File: src/rtl/ctrl_pkg.sv
// Shared opcode/ALU/error constants and the FSM state type for the
// multi-cycle controller.
package ctrl_pkg;

  localparam logic [3:0] OP_AND = 4'b0000;
  localparam logic [3:0] OP_OR  = 4'b0001;
  localparam logic [3:0] OP_ADD = 4'b0010;
  localparam logic [3:0] OP_SUB = 4'b0110;
  localparam logic [3:0] OP_SLT = 4'b0111;
  localparam logic [3:0] OP_LW  = 4'b1000;
  localparam logic [3:0] OP_SW  = 4'b1010;
  localparam logic [3:0] OP_BNE = 4'b1110;
  localparam logic [3:0] OP_J   = 4'b1111;

  localparam logic [2:0] ALU_AND = 3'b000;
  localparam logic [2:0] ALU_OR  = 3'b001;
  localparam logic [2:0] ALU_ADD = 3'b010;
  localparam logic [2:0] ALU_SUB = 3'b110;
  localparam logic [2:0] ALU_SLT = 3'b111;

  localparam logic [1:0] ERR_NONE    = 2'b00;
  localparam logic [1:0] ERR_ILLEGAL = 2'b01;
  localparam logic [1:0] ERR_TIMEOUT = 2'b10;

  typedef enum logic [2:0] {
    S_FETCH  = 3'd0,
    S_DECODE = 3'd1,
    S_EXEC   = 3'd2,
    S_MEM    = 3'd3,
    S_WB     = 3'd4,
    S_HALT   = 3'd5,
    S_TRAP   = 3'd6
  } state_t;

endpackage

File: src/rtl/ctrl_decode.sv
// Combinational opcode classifier: ALU operation, writeback selects and
// instruction class flags for one opcode.
module ctrl_decode
  import ctrl_pkg::*;
#(
  parameter int OP_W  = 4,
  parameter int ALU_W = 3
) (
  input  logic [OP_W-1:0]  op,
  output logic [ALU_W-1:0] alu_con,
  output logic             reg_dst,
  output logic             mem_to_reg,
  output logic             is_rtype,
  output logic             is_lw,
  output logic             is_sw,
  output logic             is_bne,
  output logic             is_j,
  output logic             illegal
);

  always_comb begin
    alu_con    = '0;
    reg_dst    = 1'b0;
    mem_to_reg = 1'b0;
    is_rtype   = 1'b0;
    is_lw      = 1'b0;
    is_sw      = 1'b0;
    is_bne     = 1'b0;
    is_j       = 1'b0;
    illegal    = 1'b0;
    case (op)
      OP_W'(OP_ADD): begin is_rtype = 1'b1; reg_dst = 1'b1; alu_con = ALU_W'(ALU_ADD); end
      OP_W'(OP_SUB): begin is_rtype = 1'b1; reg_dst = 1'b1; alu_con = ALU_W'(ALU_SUB); end
      OP_W'(OP_AND): begin is_rtype = 1'b1; reg_dst = 1'b1; alu_con = ALU_W'(ALU_AND); end
      OP_W'(OP_OR):  begin is_rtype = 1'b1; reg_dst = 1'b1; alu_con = ALU_W'(ALU_OR);  end
      // SLT writes back through the rt field, hence reg_dst stays low
      OP_W'(OP_SLT): begin is_rtype = 1'b1; alu_con = ALU_W'(ALU_SLT); end
      OP_W'(OP_LW):  begin is_lw = 1'b1; mem_to_reg = 1'b1; alu_con = ALU_W'(ALU_ADD); end
      OP_W'(OP_SW):  begin is_sw = 1'b1; alu_con = ALU_W'(ALU_ADD); end
      OP_W'(OP_BNE): begin is_bne = 1'b1; alu_con = ALU_W'(ALU_SUB); end
      OP_W'(OP_J):   begin is_j = 1'b1; alu_con = ALU_W'(ALU_ADD); end
      default:       illegal = 1'b1;
    endcase
  end

endmodule

File: src/rtl/multicycle_control.sv
// Multi-cycle CPU controller: FETCH/DECODE/EXEC/MEM/WB sequencing with
// memory-wait timeout, halt at instruction boundary, traps and retire count.
module multicycle_control
  import ctrl_pkg::*;
#(
  parameter int OP_W  = 4,
  parameter int ALU_W = 3,
  parameter int TO_W  = 4,
  parameter int CNT_W = 16
) (
  input  logic             clk,
  input  logic             reset,
  input  logic [OP_W-1:0]  opcode,
  input  logic             mem_ready,
  input  logic             halt_req,
  output logic             pc_write,
  output logic             pc_write_cond,
  output logic             iord,
  output logic             ir_write,
  output logic             mem_read,
  output logic             mem_write,
  output logic             reg_write,
  output logic             reg_dst,
  output logic             mem_to_reg,
  output logic             alu_src,
  output logic             branch,
  output logic             jump,
  output logic [ALU_W-1:0] alu_con,
  output logic             halted,
  output logic             err,
  output logic [1:0]       err_code,
  output logic [CNT_W-1:0] retired
);

  state_t            state, state_next;
  logic [TO_W-1:0]   wait_cnt;
  logic [OP_W-1:0]   op_q, dec_op;
  logic [1:0]        err_code_q, trap_code;
  logic [CNT_W-1:0]  retired_q;
  logic              retire, boundary, timeout;
  logic [ALU_W-1:0]  d_alu_con;
  logic              d_reg_dst, d_mem_to_reg, d_rtype, d_lw, d_sw, d_bne, d_j, d_illegal;

  // DECODE must judge the live opcode before op_q has captured it
  assign dec_op  = (state == S_DECODE) ? opcode : op_q;
  assign timeout = (wait_cnt == {TO_W{1'b1}}) && !mem_ready;

  ctrl_decode #(.OP_W(OP_W), .ALU_W(ALU_W)) u_decode (
    .op         (dec_op),
    .alu_con    (d_alu_con),
    .reg_dst    (d_reg_dst),
    .mem_to_reg (d_mem_to_reg),
    .is_rtype   (d_rtype),
    .is_lw      (d_lw),
    .is_sw      (d_sw),
    .is_bne     (d_bne),
    .is_j       (d_j),
    .illegal    (d_illegal)
  );

  always_comb begin
    state_next    = state;
    trap_code     = ERR_NONE;
    retire        = 1'b0;
    boundary      = 1'b0;
    pc_write      = 1'b0;
    pc_write_cond = 1'b0;
    iord          = 1'b0;
    ir_write      = 1'b0;
    mem_read      = 1'b0;
    mem_write     = 1'b0;
    reg_write     = 1'b0;
    reg_dst       = 1'b0;
    mem_to_reg    = 1'b0;
    alu_src       = 1'b0;
    branch        = 1'b0;
    jump          = 1'b0;
    alu_con       = '0;
    halted        = 1'b0;
    err           = 1'b0;
    if (reset) begin
      state_next = S_FETCH;
    end else begin
      case (state)
        S_FETCH: begin
          if (timeout) begin
            state_next = S_TRAP;
            trap_code  = ERR_TIMEOUT;
          end else begin
            mem_read = 1'b1;
            if (mem_ready) begin
              ir_write   = 1'b1;
              pc_write   = 1'b1;
              state_next = S_DECODE;
            end
          end
        end
        S_DECODE: begin
          if (d_illegal) begin
            state_next = S_TRAP;
            trap_code  = ERR_ILLEGAL;
          end else begin
            state_next = S_EXEC;
          end
        end
        S_EXEC: begin
          alu_con = d_alu_con;
          if (d_rtype) begin
            state_next = S_WB;
          end else if (d_lw || d_sw) begin
            alu_src    = 1'b1;
            state_next = S_MEM;
          end else if (d_bne) begin
            branch        = 1'b1;
            pc_write_cond = 1'b1;
            boundary      = 1'b1;
          end else if (d_j) begin
            jump     = 1'b1;
            pc_write = 1'b1;
            boundary = 1'b1;
          end else begin
            state_next = S_TRAP;
            trap_code  = ERR_ILLEGAL;
          end
        end
        S_MEM: begin
          if (timeout) begin
            state_next = S_TRAP;
            trap_code  = ERR_TIMEOUT;
          end else begin
            iord      = 1'b1;
            mem_read  = d_lw;
            mem_write = d_sw;
            if (mem_ready && d_lw) state_next = S_WB;
            else if (mem_ready)    boundary   = 1'b1;
          end
        end
        S_WB: begin
          reg_write  = 1'b1;
          reg_dst    = d_reg_dst;
          mem_to_reg = d_mem_to_reg;
          boundary   = 1'b1;
        end
        S_HALT: begin
          halted = 1'b1;
          if (!halt_req) state_next = S_FETCH;
        end
        S_TRAP:  err = 1'b1;
        default: begin
          state_next = S_TRAP;
          trap_code  = ERR_NONE;
        end
      endcase
      // Completed instruction: count it unless parking in HALT instead
      if (boundary) begin
        if (halt_req) begin
          state_next = S_HALT;
        end else begin
          state_next = S_FETCH;
          retire     = 1'b1;
        end
      end
    end
  end

  always_ff @(posedge clk) begin
    if (reset) begin
      state      <= S_FETCH;
      wait_cnt   <= '0;
      op_q       <= '0;
      err_code_q <= ERR_NONE;
      retired_q  <= '0;
    end else begin
      state <= state_next;
      if (state_next != state)
        wait_cnt <= '0;
      else if (!mem_ready && (state == S_FETCH || state == S_MEM))
        wait_cnt <= wait_cnt + TO_W'(1);
      else
        wait_cnt <= '0;
      if (state == S_DECODE) op_q <= opcode;
      if (state_next == S_TRAP && state != S_TRAP) err_code_q <= trap_code;
      if (retire) retired_q <= retired_q + CNT_W'(1);
    end
  end

  assign err_code = reset ? ERR_NONE : err_code_q;
  assign retired  = reset ? '0 : retired_q;

endmodule

File: config.mk
export PLATFORM = ihp-sg13g2
export DESIGN_NAME = multicycle_control
export DESIGN_NICKNAME = d
export VERILOG_FILES = /design/src/rtl/ctrl_pkg.sv /design/src/rtl/ctrl_decode.sv /design/src/rtl/multicycle_control.sv
export SDC_FILE = /design/constraint.sdc
export NUM_CORES = 1
export LEC_CHECK = 0
export BUFFER_PORTS_ARGS = -buffer_cell sg13g2_buf_2
export CORE_ASPECT_RATIO = 0.9
export CORE_MARGIN = 22
export CORE_UTILIZATION = 28
export CTS_CLUSTER_DIAMETER = 60
export DETAILED_ROUTE_END_ITERATION = 6
export SLEW_MARGIN = 5
export SYNTH_ARGS = -nofsm -noshare
export SYNTH_HDL_FRONTEND = slang
export SYNTH_SLANG_ARGS = --single-unit
File: constraint.sdc
create_clock -name clk -period 1.58 [get_ports clk]
set_input_delay 0.079 -clock clk [delete_from_list [all_inputs] [get_ports clk]]
set_output_delay 0.079 -clock clk [all_outputs]
set_load 0.03 [all_outputs]
==> results of run 1 <==
worst reg2reg max path: stages, from the launching register on:
cell	delay, ps
sg13g2_dfrbpq_1	220
sg13g2_nor2_2	100
sg13g2_nand3_1	150
sg13g2_a221oi_1	230
sg13g2_buf_1	180
sg13g2_o21ai_1	70
sg13g2_a221oi_1	160
sg13g2_nor3_2	100
sg13g2_mux2_1	140
power by group:
| group | switching [W] | internal, W |
|---|---|---|
| Combinational | 0.000418 | 0.000287 |
| Clock | 0.000180 | 0.000213 |
| Sequential | 0.0000606 | 0.00109 |
per-layer routing:
layer   share of wire [%]  routed length, µm  vias up  track usage, %
Metal3                 42               3100       32           6.583
Metal4                1.2                 90        5               0
Metal2                 57               4209      806           11.09
Metal5               0.23                 17        -               0
Metal1                  -                  -     1010               -
through the flow:
stage / cells / hold WS [ps] / TNS [ps] / total power (W) / setup slack (ps)
floorplan: 268 / 207.0 / 0 / 0.001653 / 21.47
global route: 344 / 54.22 / -81.83 / 0.002370 / -29.93
global placement: 323 / 281.9 / 0 / 0.001775 / 111.0
finish: 344 / 53.00 / 0 / 0.002252 / 62.83
detailed placement: 323 / 284.2 / 0 / 0.001778 / 84.84
CTS: 337 / 52.75 / 0 / 0.002192 / 11.09
cells by family (layout without fill, tap and decap cells):
logic type | count (synthesis) | after routing | share of synthesized area, %
AOI/OAI and AO/OA | 24 | 24 | 6.753
and+or+nand+nor | 148 | 148 | 38.37
buffers and inverters | 16 | 92 | 4.796
other | 1 | 29 | 0.2063
muxes | 4 | 4 | 2.063
DFF | 29 | 29 | 40.38
xor gates and xnor gates | 18 | 18 | 7.427
synth_stat cells, types with 5 or more instances:
cell	instances	share of area, %
sg13g2_nor2_1	36	7.4
sg13g2_nor2b_1	30	7.7
sg13g2_dfrbpq_1	29	40
sg13g2_nand2_1	20	4.1
sg13g2_nand2b_1	11	2.8
sg13g2_o21ai_1	10	2.6
sg13g2_xor2_1	10	4.1
sg13g2_nand3_1	9	2.3
sg13g2_a21oi_1	8	2.1
sg13g2_nor4_1	8	2.5
sg13g2_xnor2_1	8	3.3
sg13g2_and2_1	7	1.8
sg13g2_inv_1	6	0.93
sg13g2_buf_1	5	1.0
sg13g2_nand4_1	5	1.5
layout make-up:
| class | instances | area (µm²) | share of cell area, % |
|---|---|---|---|
| Timing Repair Buffer | 74 | 640.5 | 14.48 |
| Inverter | 6 | 32.66 | 0.7383 |
| Sequential cell | 29 | 1428 | 32.28 |
| Multi-Input combinational cell | 194 | 1965 | 44.42 |
| Tie cell | 29 | 210.5 | 4.758 |
| Clock inverter | 3 | 16.33 | 0.3692 |
| Clock buffer | 9 | 130.6 | 2.953 |
worst paths after layout:
kind	start	endpoint	slack (ps)	depth (start not counted)
worst max-delay path	state[0]	alu_con[0]	60	7
worst min-delay path	reset	op_q[2]	50	2
worst max register to register	op_q[0]	err_code_q[1]	120	8
worst min register to register	err_code_q[0]	err_code_q[0]	310	2
sequential cells by signal (all words and copies together), names as in the netlist:
register	flops
op_q	4
wait_cnt	4
state	3
err_code_q	2
retired_q	16
layout by cell type (no fill, tap or decap), types with 2 or more instances in the layout:
cell	instances
sg13g2_buf_2	44
sg13g2_nor2_1	34
sg13g2_nor2b_1	29
sg13g2_tiehi	29
sg13g2_buf_1	28
sg13g2_dfrbpq_1	25
sg13g2_nand2_1	19
sg13g2_nand2b_1	10
sg13g2_o21ai_1	10
sg13g2_xor2_1	10
sg13g2_buf_4	10
sg13g2_inv_1	9
sg13g2_nand3_1	9
sg13g2_a21oi_1	8
sg13g2_xnor2_1	8
sg13g2_and2_1	7
sg13g2_nor4_1	6
sg13g2_nand4_1	5
sg13g2_nor3_1	4
sg13g2_nor4_2	4
sg13g2_dfrbpq_2	4
sg13g2_nor2b_2	3
sg13g2_mux2_1	3
sg13g2_nor2_2	3
sg13g2_a22oi_1	3
sg13g2_nand2b_2	2
sg13g2_or2_1	2
sg13g2_or3_1	2
sg13g2_and3_1	2
sg13g2_a221oi_1	2
sg13g2_nor3_2	2
what timing repair did:
action,4_1_cts,5_1_grt
hold endpoints to repair,0,0
pin swaps,1,7
gates resized for setup,3,14
setup endpoints to repair,6,17
setup buffers,2,7
==> reports/qor.log, run 1 <==
INFO  timing         finClkSkew=4.745ps
INFO  logic_synthesis synthesized_instance_count=240
INFO  placed_design  place_area=4140µm²
INFO  outcome        run_status=finished, final reports clean
INFO  worst_setup_path cp_slowest_stage_delay=230ps
INFO  floorplanning  nWellTaps=0
INFO  timing         rsz0062_at_grt=true
INFO  worst_setup_path critical_path_required=1500ps
INFO  finish         nets=351
INFO  worst_setup_path most_frequent_cell_on_the_critical_path=sg13g2_nor2b_2
INFO  finish         layout-drive-gt1-share=22.09%
INFO  worst_setup_path critical_path.cell_chain=nor2b_2 -> nor2b_2 -> mux2_2 -> buf_1 -> xor2_1 -> nor4_2 -> buf_2
INFO  worst_setup_path worstSetupPathType=flip-flop to output pin
INFO  global_routing grt_first_pass_wirelength=11870µm
INFO  clock_network  clkSlewWorstSetupHoldPaths=40ps
INFO  logic_synthesis synth.distinct_cells=35
INFO  detailed_routing routed_via_density=5.387
INFO  clock_network  cts_root_buf=sg13g2_buf_4
INFO  placed_design  post-dp-hpwl=6060µm
INFO  finish         area_growth=25.73%
INFO  logic_synthesis synth_seq_area_share=40.38%
INFO  logic_synthesis ys_seq_elements=29
INFO  detailed_routing drt_pre_antenna_iters=4
INFO  detailed_routing final_antenna_net_count=0
INFO  timing         finalCriticalPeriod=1517ps
INFO  min_path       hp-class=primary input to flip-flop
INFO  worst_setup_path cp.arrival=1440ps
INFO  logic_synthesis postSynth.topFlopCell=sg13g2_dfrbpq_1
INFO  clock_network  tritoncts_num_sinks=29
INFO  global_routing globalRouteTotalUtil=4.271%
INFO  clock_network  clkLatencyLatePin=220ps
INFO  finish         finish.utilization=36.86%
INFO  timing         timing.max_slew.rel_slack=90.10%
INFO  power_and_ir_drop cellLeakagePower=485.8nW
INFO  worst_setup_path critical_path.endpoint_type=output pin
INFO  floorplanning  core-area=12000µm²
INFO  worst_setup_path critical_path.max_fanout=7
INFO  timing         finalHoldViolCount=0
INFO  clock_network  cts_tree=built
INFO  floorplanning  core.rowCount=27
INFO  logic_synthesis post_synthesis_average_cell_area=14.66µm²
INFO  floorplanning  floorplan.initialDensity=29.31%
INFO  timing         pins_over_their_fanout_limit=0
INFO  clock_network  cts.hold.buffers_added=0
INFO  floorplanning  io_pins=43
INFO  flow_run       count_of_max_cap_constraint_violations=0
INFO  timing         max_freq=659.1MHz
INFO  finish         fillCellCount=799
INFO  finish         insertedDiodeCount=0
INFO  power_and_ir_drop power_density_cells=509.1nW/µm²
INFO  worst_setup_path worst_path_max_delay_cell=sg13g2_mux2_2
INFO  timing         slew_violations=0
INFO  logic_synthesis yosysWarnings=1
INFO  clock_network  htreeDepth=3
INFO  finish         layout.cell_area.non_filler=4424µm²
INFO  detailed_routing postRouteWirelength=7417µm
INFO  worst_setup_path critical_path_buf_inv_count=2
INFO  placed_design  port_buffers=42
INFO  clock_network  cts-buffers-inserted=9
INFO  worst_setup_path cp-start-kind=flip-flop
INFO  worst_setup_path critPathTopFamily=simple AND/OR/NAND/NOR gates
INFO  global_routing grt.overflow.total=0
INFO  global_routing pin_count_of_the_biggest_net_entering_global_routing=9
INFO  floorplanning  fp.dieArea=24380µm²
INFO  timing         final_min_period_over_clock_period=96.02%
INFO  detailed_routing dr.first_iter.drc_count=169
INFO  global_routing grt_pass1_vias=1937
INFO  global_routing antenna_violations_before_repair=0
INFO  power_and_ir_drop worst_ir_drop_vdd=0.006844V
INFO  clock_network  cts-root-to-sink-buffers=2
INFO  logic_synthesis syn_std_cell_area=3518µm²
INFO  timing         setup_viol=0
INFO  detailed_routing num_vias=1853
INFO  floorplanning  die_height=150.3µm
INFO  timing         worst-slew-pin-transition=248.2ps
INFO  floorplanning  floorplan.die.width=162.2µm
INFO  detailed_routing drt-wirelength-per-cell=21.56µm
INFO  placed_design  gp_routability_congestion=0.4951
INFO  detailed_routing drc_errors=0
No activity file was read; power rests on OpenSTA's default activity.
==> inputs of run 2 (changes only) <==
- PLACE_DENSITY: default -> 0.46
==> reports/qor.log, run 2 (synthesis results as in run 1) <==
INFO  outcome        run_status=finished, final reports clean [unchanged]
INFO  finish         nets=355 [was 351]
INFO  timing         finalCriticalPeriod=1517ps [about the same]
INFO  worst_setup_path regToRegSetupSlack=100ps [was 120 ps]
INFO  clock_network  clkLatencyLatePin=230ps [was 220 ps]
INFO  floorplanning  floorplan.initialDensity=29.31% [unchanged]
INFO  placed_design  gp_routability_congestion=0.4717 [was 0.4951]
INFO  power_and_ir_drop internal_power=0.001614W [was 0.001593 W]
INFO  timing         finClkSkew=5.325ps [was 4.745 ps]
INFO  clock_network  cts_root_buf=sg13g2_buf_4 [unchanged]
INFO  detailed_routing routed_via_density=5.307 [was 5.387]
INFO  finish         layout_common_cells=sg13g2_buf_2 (48), sg13g2_nor2_1 (34), sg13g2_nor2b_1 (29), sg13g2_tiehi (29), sg13g2_buf_1 (28) [was sg13g2_buf_2 (44), sg13g2_nor2_1 (34), sg13g2_nor2b_1 (29), sg13g2_tiehi (29), sg13g2_buf_1 (28)]
INFO  min_path       hold_path_depth=2 [unchanged]
INFO  floorplanning  die_height=150.3µm [unchanged]
INFO  detailed_routing postRouteWirelength=7596µm [was 7417 µm]
INFO  floorplanning  core-area=12000µm² [unchanged]
INFO  detailed_routing drt-wirelength-per-cell=21.83µm [was 21.56 µm]
INFO  worst_setup_path critical_path_required=1500ps [about the same]
INFO  global_routing grt_first_pass_wirelength=11960µm [was 11870 µm]
INFO  timing         setup_viol=0 [unchanged]
INFO  clock_network  htreeDepth=3 [unchanged]
INFO  placed_design  dpl_worst_slack=78.76ps [was 84.84 ps]
INFO  power_and_ir_drop cellLeakagePower=474.8nW [was 485.8 nW]
INFO  finish         insertedDiodeCount=0 [unchanged]
INFO  clock_network  cts-buffers-inserted=9 [unchanged]
INFO  global_routing grt_pass1_vias=1939 [was 1937]
INFO  detailed_routing drt_pre_antenna_iters=4 [unchanged]
INFO  detailed_routing drc_errors=0 [unchanged]
INFO  floorplanning  fp.dieArea=24380µm² [unchanged]
INFO  timing         pins_over_their_fanout_limit=0 [unchanged]
INFO  detailed_routing final_antenna_net_count=0 [unchanged]
INFO  clock_network  cts_tree=built [unchanged]
INFO  timing         worst-slew-pin-transition=259.5ps [was 248.2 ps]
INFO  worst_setup_path critical_path.max_fanout=7 [unchanged]
INFO  timing         finalHoldViolCount=0 [unchanged]
INFO  min_path       hp-class=primary input to flip-flop [unchanged]
INFO  power_and_ir_drop share_seq_of_total_power=50.0% [was 51.2%]
INFO  worst_setup_path most_frequent_cell_on_the_critical_path=sg13g2_nor2b_2 [unchanged]
INFO  worst_setup_path critical_path.cell_chain=nor2b_2 -> nor2b_2 -> buf_1 -> mux2_2 -> xor2_1 -> nor4_2 -> buf_2 [was nor2b_2 -> nor2b_2 -> mux2_2 -> buf_1 -> xor2_1 -> nor4_2 -> buf_2]
INFO  clock_network  cts-root-to-sink-buffers=2 [unchanged]
INFO  floorplanning  nWellTaps=0 [unchanged]
INFO  clock_network  cts.hold.buffers_added=0 [unchanged]
INFO  finish         area_growth=27.54% [was 25.73%]
INFO  floorplanning  core.rowCount=27 [unchanged]
INFO  floorplanning  io_pins=43 [unchanged]
INFO  flow_run       count_of_max_cap_constraint_violations=0 [unchanged]
INFO  worst_setup_path worstSetupPathType=flip-flop to output pin [unchanged]
INFO  power_and_ir_drop power_density_cells=510.5nW/µm² [was 509.1 nW/µm²]
INFO  worst_setup_path cp_slowest_stage_delay=220ps [was 230 ps]
INFO  worst_setup_path cp-start-kind=flip-flop [unchanged]
INFO  detailed_routing num_vias=1847 [was 1853]
INFO  placed_design  post-dp-hpwl=6048µm [was 6060 µm]
INFO  global_routing antenna_violations_before_repair=0 [unchanged]
INFO  finish         top_register=retired_q [unchanged]
INFO  finish         layout-drive-gt1-share=23.56% [was 22.09%]
INFO  clock_network  clkSlewWorstSetupHoldPaths=40ps [about the same]
INFO  timing         slew_violations=0 [unchanged]
INFO  global_routing grt.overflow.total=0 [unchanged]
INFO  worst_setup_path cp.arrival=1440ps [about the same]
INFO  worst_setup_path critical_path.endpoint_type=output pin [unchanged]
INFO  finish         finish.utilization=37.38% [was 36.86%]
INFO  global_routing globalRouteTotalUtil=4.444% [was 4.271%]
INFO  placed_design  port_buffers=42 [unchanged]
INFO  timing         final_setup_margin=62.65ps [was 62.83 ps]
INFO  clock_network  tritoncts_num_sinks=29 [unchanged]
INFO  finish         leading_cell_type_in_the_layout_fill_and_taps_excluded=sg13g2_buf_2 [unchanged]
INFO  power_and_ir_drop comb_power_share=32.4% [was 31.3%]
INFO  timing         final_min_period_over_clock_period=96.03% [was 96.02%]
INFO  timing         max_freq=659.0MHz [was 659.1 MHz]
INFO  finish         area_used_by_multi_input_combinational_logic=1996µm² [was 1965 µm²]
INFO  power_and_ir_drop power.switching=0.0006766W [was 0.0006588 W]
INFO  worst_setup_path reg2reg_depth=10 [was 8]
INFO  timing         timing.max_slew.rel_slack=89.65% [was 90.10%]
INFO  power_and_ir_drop swShare=29.53% [was 29.25%]
INFO  detailed_routing dr.first_iter.drc_count=61 [was 169]
INFO  floorplanning  floorplan.die.width=162.2µm [unchanged]
INFO  finish         sequential_cell_area=1424µm² [was 1428 µm²]
INFO  power_and_ir_drop power.clock.fraction=17.6% [was 17.5%]
INFO  timing         hold-worst-slack=38.69ps [was 53.00 ps]
INFO  power_and_ir_drop worst_ir_drop_vdd=0.007123V [was 0.006844 V]
INFO  worst_setup_path worst_path_max_delay_cell=sg13g2_dfrbpq_2 [was sg13g2_mux2_2]
INFO  global_routing pin_count_of_the_biggest_net_entering_global_routing=9 [unchanged]
INFO  finish         fillCellCount=828 [was 799]
INFO  finish         biggestRegsByFlops=retired_q: 16 flops, op_q: 4 flops, wait_cnt: 4 flops [unchanged]
INFO  finish         largest_register_ffs=16 [unchanged]
INFO  timing         rsz0062_at_grt=true [unchanged]
==> run 2: cell types whose count changed in the layout (fill, tap and decap cells not counted) <==
cell,delta
sg13g2_buf_2,+4
sg13g2_a21oi_1,-2
sg13g2_a21oi_2,+2
sg13g2_dfrbpq_1,+2
sg13g2_dfrbpq_2,-2
sg13g2_nor4_1,-2
sg13g2_nor4_2,+2
sg13g2_nand2_1,-1
sg13g2_nand2_2,+1
sg13g2_nand2b_1,+1
sg13g2_nand2b_2,-1
==> run 2: path summary, 6_finish.rpt <==
kind               start       endpoint
min                reset        op_q[2]
max reg2reg     state[0]  retired_q[13]
min reg2reg  wait_cnt[0]    wait_cnt[0]
max             state[0]     alu_con[0]
==> run 2: critical path, delay by kind of cell (launching register included) <==
family                 cells  cell delay, ps
AND/OR/NAND/NOR            3             420
buffers and inverters      2             250
flip-flops                 1             220
multiplexers               1             210
XOR/XNOR                   1             110
==> run 2: per-layer routing <==
| metal | routed length [µm] | global-route usage, % | share of wire (%) | up-vias |
|---|---|---|---|---|
| Metal2 | 4124 | 11.15 | 54 | 818 |
| Metal3 | 3404 | 7.143 | 45 | 16 |
| Metal4 | 67 | 0 | 0.88 | 0 |
| Metal1 | - | - | - | 1013 |
| Metal5 | 0 | 0 | 0 | - |
==> run 2: layout make-up <==
| class | count | area share, % |
|---|---|---|
| Multi-Input combinational cell | 194 | 44.48 |
| Sequential cell | 29 | 31.74 |
| Timing Repair Buffer | 78 | 15.08 |
| Tie cell | 29 | 4.691 |
| Clock buffer | 9 | 2.911 |
| Inverter | 6 | 0.7279 |
| Clock inverter | 3 | 0.3639 |
==> run 2: metrics by stage <==
stage | total power (W) | setup TNS (ps) | area (µm²) | instances
after floorplan | 0.001653 | 0 | 3729 | 268
after global placement | 0.001808 | 0 | 4142 | 323
after detailed placement | 0.001788 | 0 | 4142 | 323
after CTS | 0.002219 | 0 | 4316 | 337
after global routing | 0.002427 | -341.8 | 4487 | 348
final | 0.002291 | 0 | 4487 | 348
==> run 2: timing repair <==
action,4_1_cts,5_1_grt
endpoints found under the hold margin,0,0
resized for setup,5,17
setup buffers,2,11
pin swaps,0,5
endpoints found under the setup margin,9,13
==> run 2: power groups by stage <==
stage	clock network, W	logic (W)	registers, W
after floorplan	0	0.000523	0.00113
after global placement	0	0.000656	0.00115
after detailed placement	0	0.000636	0.00115
after CTS	0.000421	0.000655	0.00114
after global routing	0.000456	0.000820	0.00115
final	0.000403	0.000743	0.00114
==> inputs of run 3 (changes only) <==
- CORE_ASPECT_RATIO: 0.9 -> 0.5
==> reports/qor.log, run 3 (synthesis results as in run 1) <==
INFO  power_and_ir_drop swShare=27.13% [was 29.53%]
INFO  clock_network  clkLatencyLatePin=170ps [was 230 ps]
INFO  worst_setup_path reg2reg_depth=7 [was 10]
INFO  clock_network  htreeDepth=3 [unchanged]
INFO  timing         finalHoldViolCount=0 [unchanged]
INFO  finish         area_growth=28.16% [was 27.54%]
INFO  timing         slew_violations=0 [unchanged]
INFO  worst_setup_path cp.arrival=1420ps [was 1440 ps]
INFO  worst_setup_path cp-start-kind=flip-flop [unchanged]
INFO  timing         sum_of_negative_setup_slack=0ps [unchanged]
INFO  detailed_routing num_vias=1791 [was 1847]
INFO  timing         finClkSkew=1.334ps [was 5.325 ps]
INFO  worst_setup_path critical_path_buf_inv_count=3 [was 2]
INFO  power_and_ir_drop power.clock.fraction=25.6% [was 17.6%]
INFO  placed_design  post-dp-hpwl=6023µm [was 6048 µm]
INFO  timing         final_min_period_over_clock_period=94.86% [was 96.03%]
INFO  floorplanning  die_height=123.3µm [was 150.3 µm]
INFO  global_routing antenna_violations_before_repair=0 [unchanged]
INFO  clock_network  cts-buffers-inserted=9 [unchanged]
INFO  finish         largest_register_ffs=16 [unchanged]
INFO  worst_setup_path regToRegSetupSlack=120ps [was 100 ps]
INFO  power_and_ir_drop comb_power_share=28.5% [was 32.4%]
INFO  detailed_routing route.metal4.wl=44µm [was 67 µm]
INFO  worst_setup_path critical_path.max_fanout=8 [was 7]
INFO  clock_network  cts_root_buf=sg13g2_buf_8 [was sg13g2_buf_4]
INFO  placed_design  gp_routability_congestion=0.4985 [was 0.4717]
INFO  detailed_routing dr.max_layer_used=Metal4 [unchanged]
INFO  min_path       hold_path_startpoint=mem_ready [was reset]
INFO  clock_network  clkSlewWorstSetupHoldPaths=20ps [was 40 ps]
INFO  detailed_routing drt-wirelength-per-cell=21.24µm [was 21.83 µm]
INFO  detailed_routing postRouteWirelength=7306µm [was 7596 µm]
INFO  timing         hold-worst-slack=183.7ps [was 38.69 ps]
INFO  worst_setup_path critical_path.endpoint_type=output pin [unchanged]
INFO  worst_setup_path critical_path.cell_chain=buf_4 -> nor2b_2 -> nor2b_2 -> buf_2 -> mux2_2 -> xor2_1 -> nor4_2 -> buf_2 [was nor2b_2 -> nor2b_2 -> buf_1 -> mux2_2 -> xor2_1 -> nor4_2 -> buf_2]
INFO  finish         biggestRegsByFlops=retired_q: 16 flops, op_q: 4 flops, wait_cnt: 4 flops [unchanged]
INFO  min_path       min_to=wait_cnt[3] [was op_q[2]]
INFO  global_routing pin_count_of_the_biggest_net_entering_global_routing=9 [unchanged]
INFO  clock_network  cts-root-to-sink-buffers=2 [unchanged]
INFO  worst_setup_path worst_r2r_endpoint=err_code_q[1] [was retired_q[13]]
INFO  floorplanning  io_pins=43 [unchanged]
INFO  global_routing grt_first_pass_wirelength=11640µm [was 11960 µm]
INFO  timing         finalCriticalPeriod=1499ps [was 1517 ps]
INFO  detailed_routing drt_pre_antenna_iters=4 [unchanged]
INFO  flow_run       count_of_max_cap_constraint_violations=0 [unchanged]
INFO  detailed_routing dr.first_iter.drc_count=54 [was 61]
INFO  detailed_routing final_antenna_net_count=0 [unchanged]
INFO  timing         pins_over_their_fanout_limit=0 [unchanged]
INFO  floorplanning  core-area=11980µm² [was 12000 µm²]
INFO  timing         rsz0062_at_grt=false [was true]
INFO  detailed_routing metal2Wirelength=4116µm [was 4124 µm]
INFO  floorplanning  nWellTaps=0 [unchanged]
INFO  power_and_ir_drop cellLeakagePower=481.6nW [was 474.8 nW]
INFO  power_and_ir_drop power_density_cells=552.1nW/µm² [was 510.5 nW/µm²]
INFO  power_and_ir_drop power.switching=0.0006752W [was 0.0006766 W]
INFO  worst_setup_path regToRegStartpoint=op_q[2] [was state[0]]
INFO  global_routing grt_pass1_vias=1888 [was 1939]
INFO  detailed_routing drc_errors=0 [unchanged]
INFO  worst_setup_path worstSetupPathType=flip-flop to output pin [unchanged]
INFO  worst_setup_path critical_path_required=1500ps [about the same]
INFO  power_and_ir_drop worst_ir_drop_vdd=0.004012V [was 0.007123 V]
INFO  min_path       hold_path_depth=3 [was 2]
INFO  floorplanning  fp.dieArea=24960µm² [was 24380 µm²]
INFO  placed_design  port_buffers=42 [unchanged]
INFO  finish         layout_common_cells=sg13g2_buf_2 (46), sg13g2_nor2_1 (34), sg13g2_nor2b_1 (29), sg13g2_tiehi (29) [was sg13g2_buf_2 (48), sg13g2_nor2_1 (34), sg13g2_nor2b_1 (29), sg13g2_tiehi (29), sg13g2_buf_1 (28)]
INFO  clock_network  cts.hold.buffers_added=0 [unchanged]
INFO  clock_network  tritoncts_num_sinks=29 [unchanged]
INFO  finish         insertedDiodeCount=0 [unchanged]
INFO  timing         setup_viol=0 [unchanged]
INFO  worst_setup_path cp_slowest_stage_delay=200ps [was 220 ps]
INFO  worst_setup_path worst_path_max_delay_cell=sg13g2_dfrbpq_2 [unchanged]
INFO  min_path       hp-class=primary input to flip-flop [unchanged]
INFO  finish         layout-drive-gt1-share=22.67% [was 23.56%]
INFO  finish         nets=351 [was 355]
INFO  power_and_ir_drop internal_power=0.001813W [was 0.001614 W]
INFO  outcome        run_status=finished, final reports clean [unchanged]
INFO  power_and_ir_drop share_seq_of_total_power=45.9% [was 50.0%]
INFO  floorplanning  core.rowCount=20 [was 27]
INFO  floorplanning  floorplan.die.width=202.5µm [was 162.2 µm]
INFO  timing         worst-slew-pin-transition=281.7ps [was 259.5 ps]
INFO  clock_network  cts_tree=built [unchanged]
INFO  finish         fillCellCount=805 [was 828]
INFO  global_routing globalRouteTotalUtil=4.032% [was 4.444%]
INFO  detailed_routing metal3_length=3145µm [was 3404 µm]
INFO  detailed_routing routed_via_density=5.206 [was 5.307]
INFO  global_routing grt.overflow.total=0 [unchanged]
INFO  floorplanning  floorplan.initialDensity=29.38% [was 29.31%]
INFO  timing         timing.max_slew.rel_slack=88.77% [was 89.65%]
INFO  worst_setup_path critPathTopFamily=simple AND/OR/NAND/NOR gates [unchanged]
INFO  finish         leading_cell_type_in_the_layout_fill_and_taps_excluded=sg13g2_buf_2 [unchanged]
INFO  timing         max_freq=667.2MHz [was 659.0 MHz]
INFO  finish         top_register=retired_q [unchanged]
run 3: through the flow:
stage	instance area (µm²)	power, W	utilization, %	setup WS (ps)	std cells
CTS	4434	0.002471	37.03	12.22	340
floorplan	3729	0.001653	-	21.47	268
detailed placement	4166	0.001783	34.79	95.53	326
finish	4509	0.002489	37.65	81.18	344
global placement	4166	0.001791	34.79	92.24	326
global route	4509	0.002614	37.65	0.1433	344
run 3: area by class of cell:
class                      count  area [µm²]  area share (%)
multi-input combinational    194        1967           43.62
timing repair buffer          74       644.1           14.29
clock buffer                   9       212.3           4.708
clock inverter                 3       16.33          0.3622
sequential                    29        1426           31.63
inverter                       6       32.66          0.7243
tie                           29       210.5           4.668
run 3: how the worst max path moves through the flow:
stage          startpoint         end  slack (ps)  cells past startpoint
2_1_floorplan    state[0]  alu_con[0]          20                      7
3_3_place_gp     state[1]    pc_write          90                      9
3_5_place_dp     state[1]    pc_write         100                      9
4_1_cts          state[0]  alu_con[0]          10                      7
5_1_grt          state[1]  alu_con[0]         0.1                      8
6_report         state[1]  alu_con[0]          80                      8
run 3: tightest hold or removal path: stages:
cell and delay (ps):
sg13g2_buf_2 70, sg13g2_nand3b_1 110, sg13g2_nor2b_1 50
run 3: power by group through the flow:
stage	Clock (W)	Combinational, W	Sequential, W
detailed placement	0	0.000638	0.00114
global placement	0	0.000649	0.00114
CTS	0.000658	0.000676	0.00114
floorplan	0	0.000523	0.00113
global route	0.000685	0.000778	0.00115
finish	0.000638	0.000709	0.00114
run 3: repair_timing:
| action | in CTS | in global routing |
|---|---|---|
| pin swaps | 0 | 2 |
| gates cloned | 0 | 0 |
| endpoints found under the hold margin | 0 | 0 |
| setup buffers | 2 | 4 |
| endpoints found under the setup margin | 7 | 10 |
| gates resized for setup | 4 | 10 |
run 3: metal layers:
layer   vias up  GRT usage [%]
Metal4        0              0
Metal1     1005              -
Metal3        9          6.501
Metal2      777          10.04
Metal5        -              0
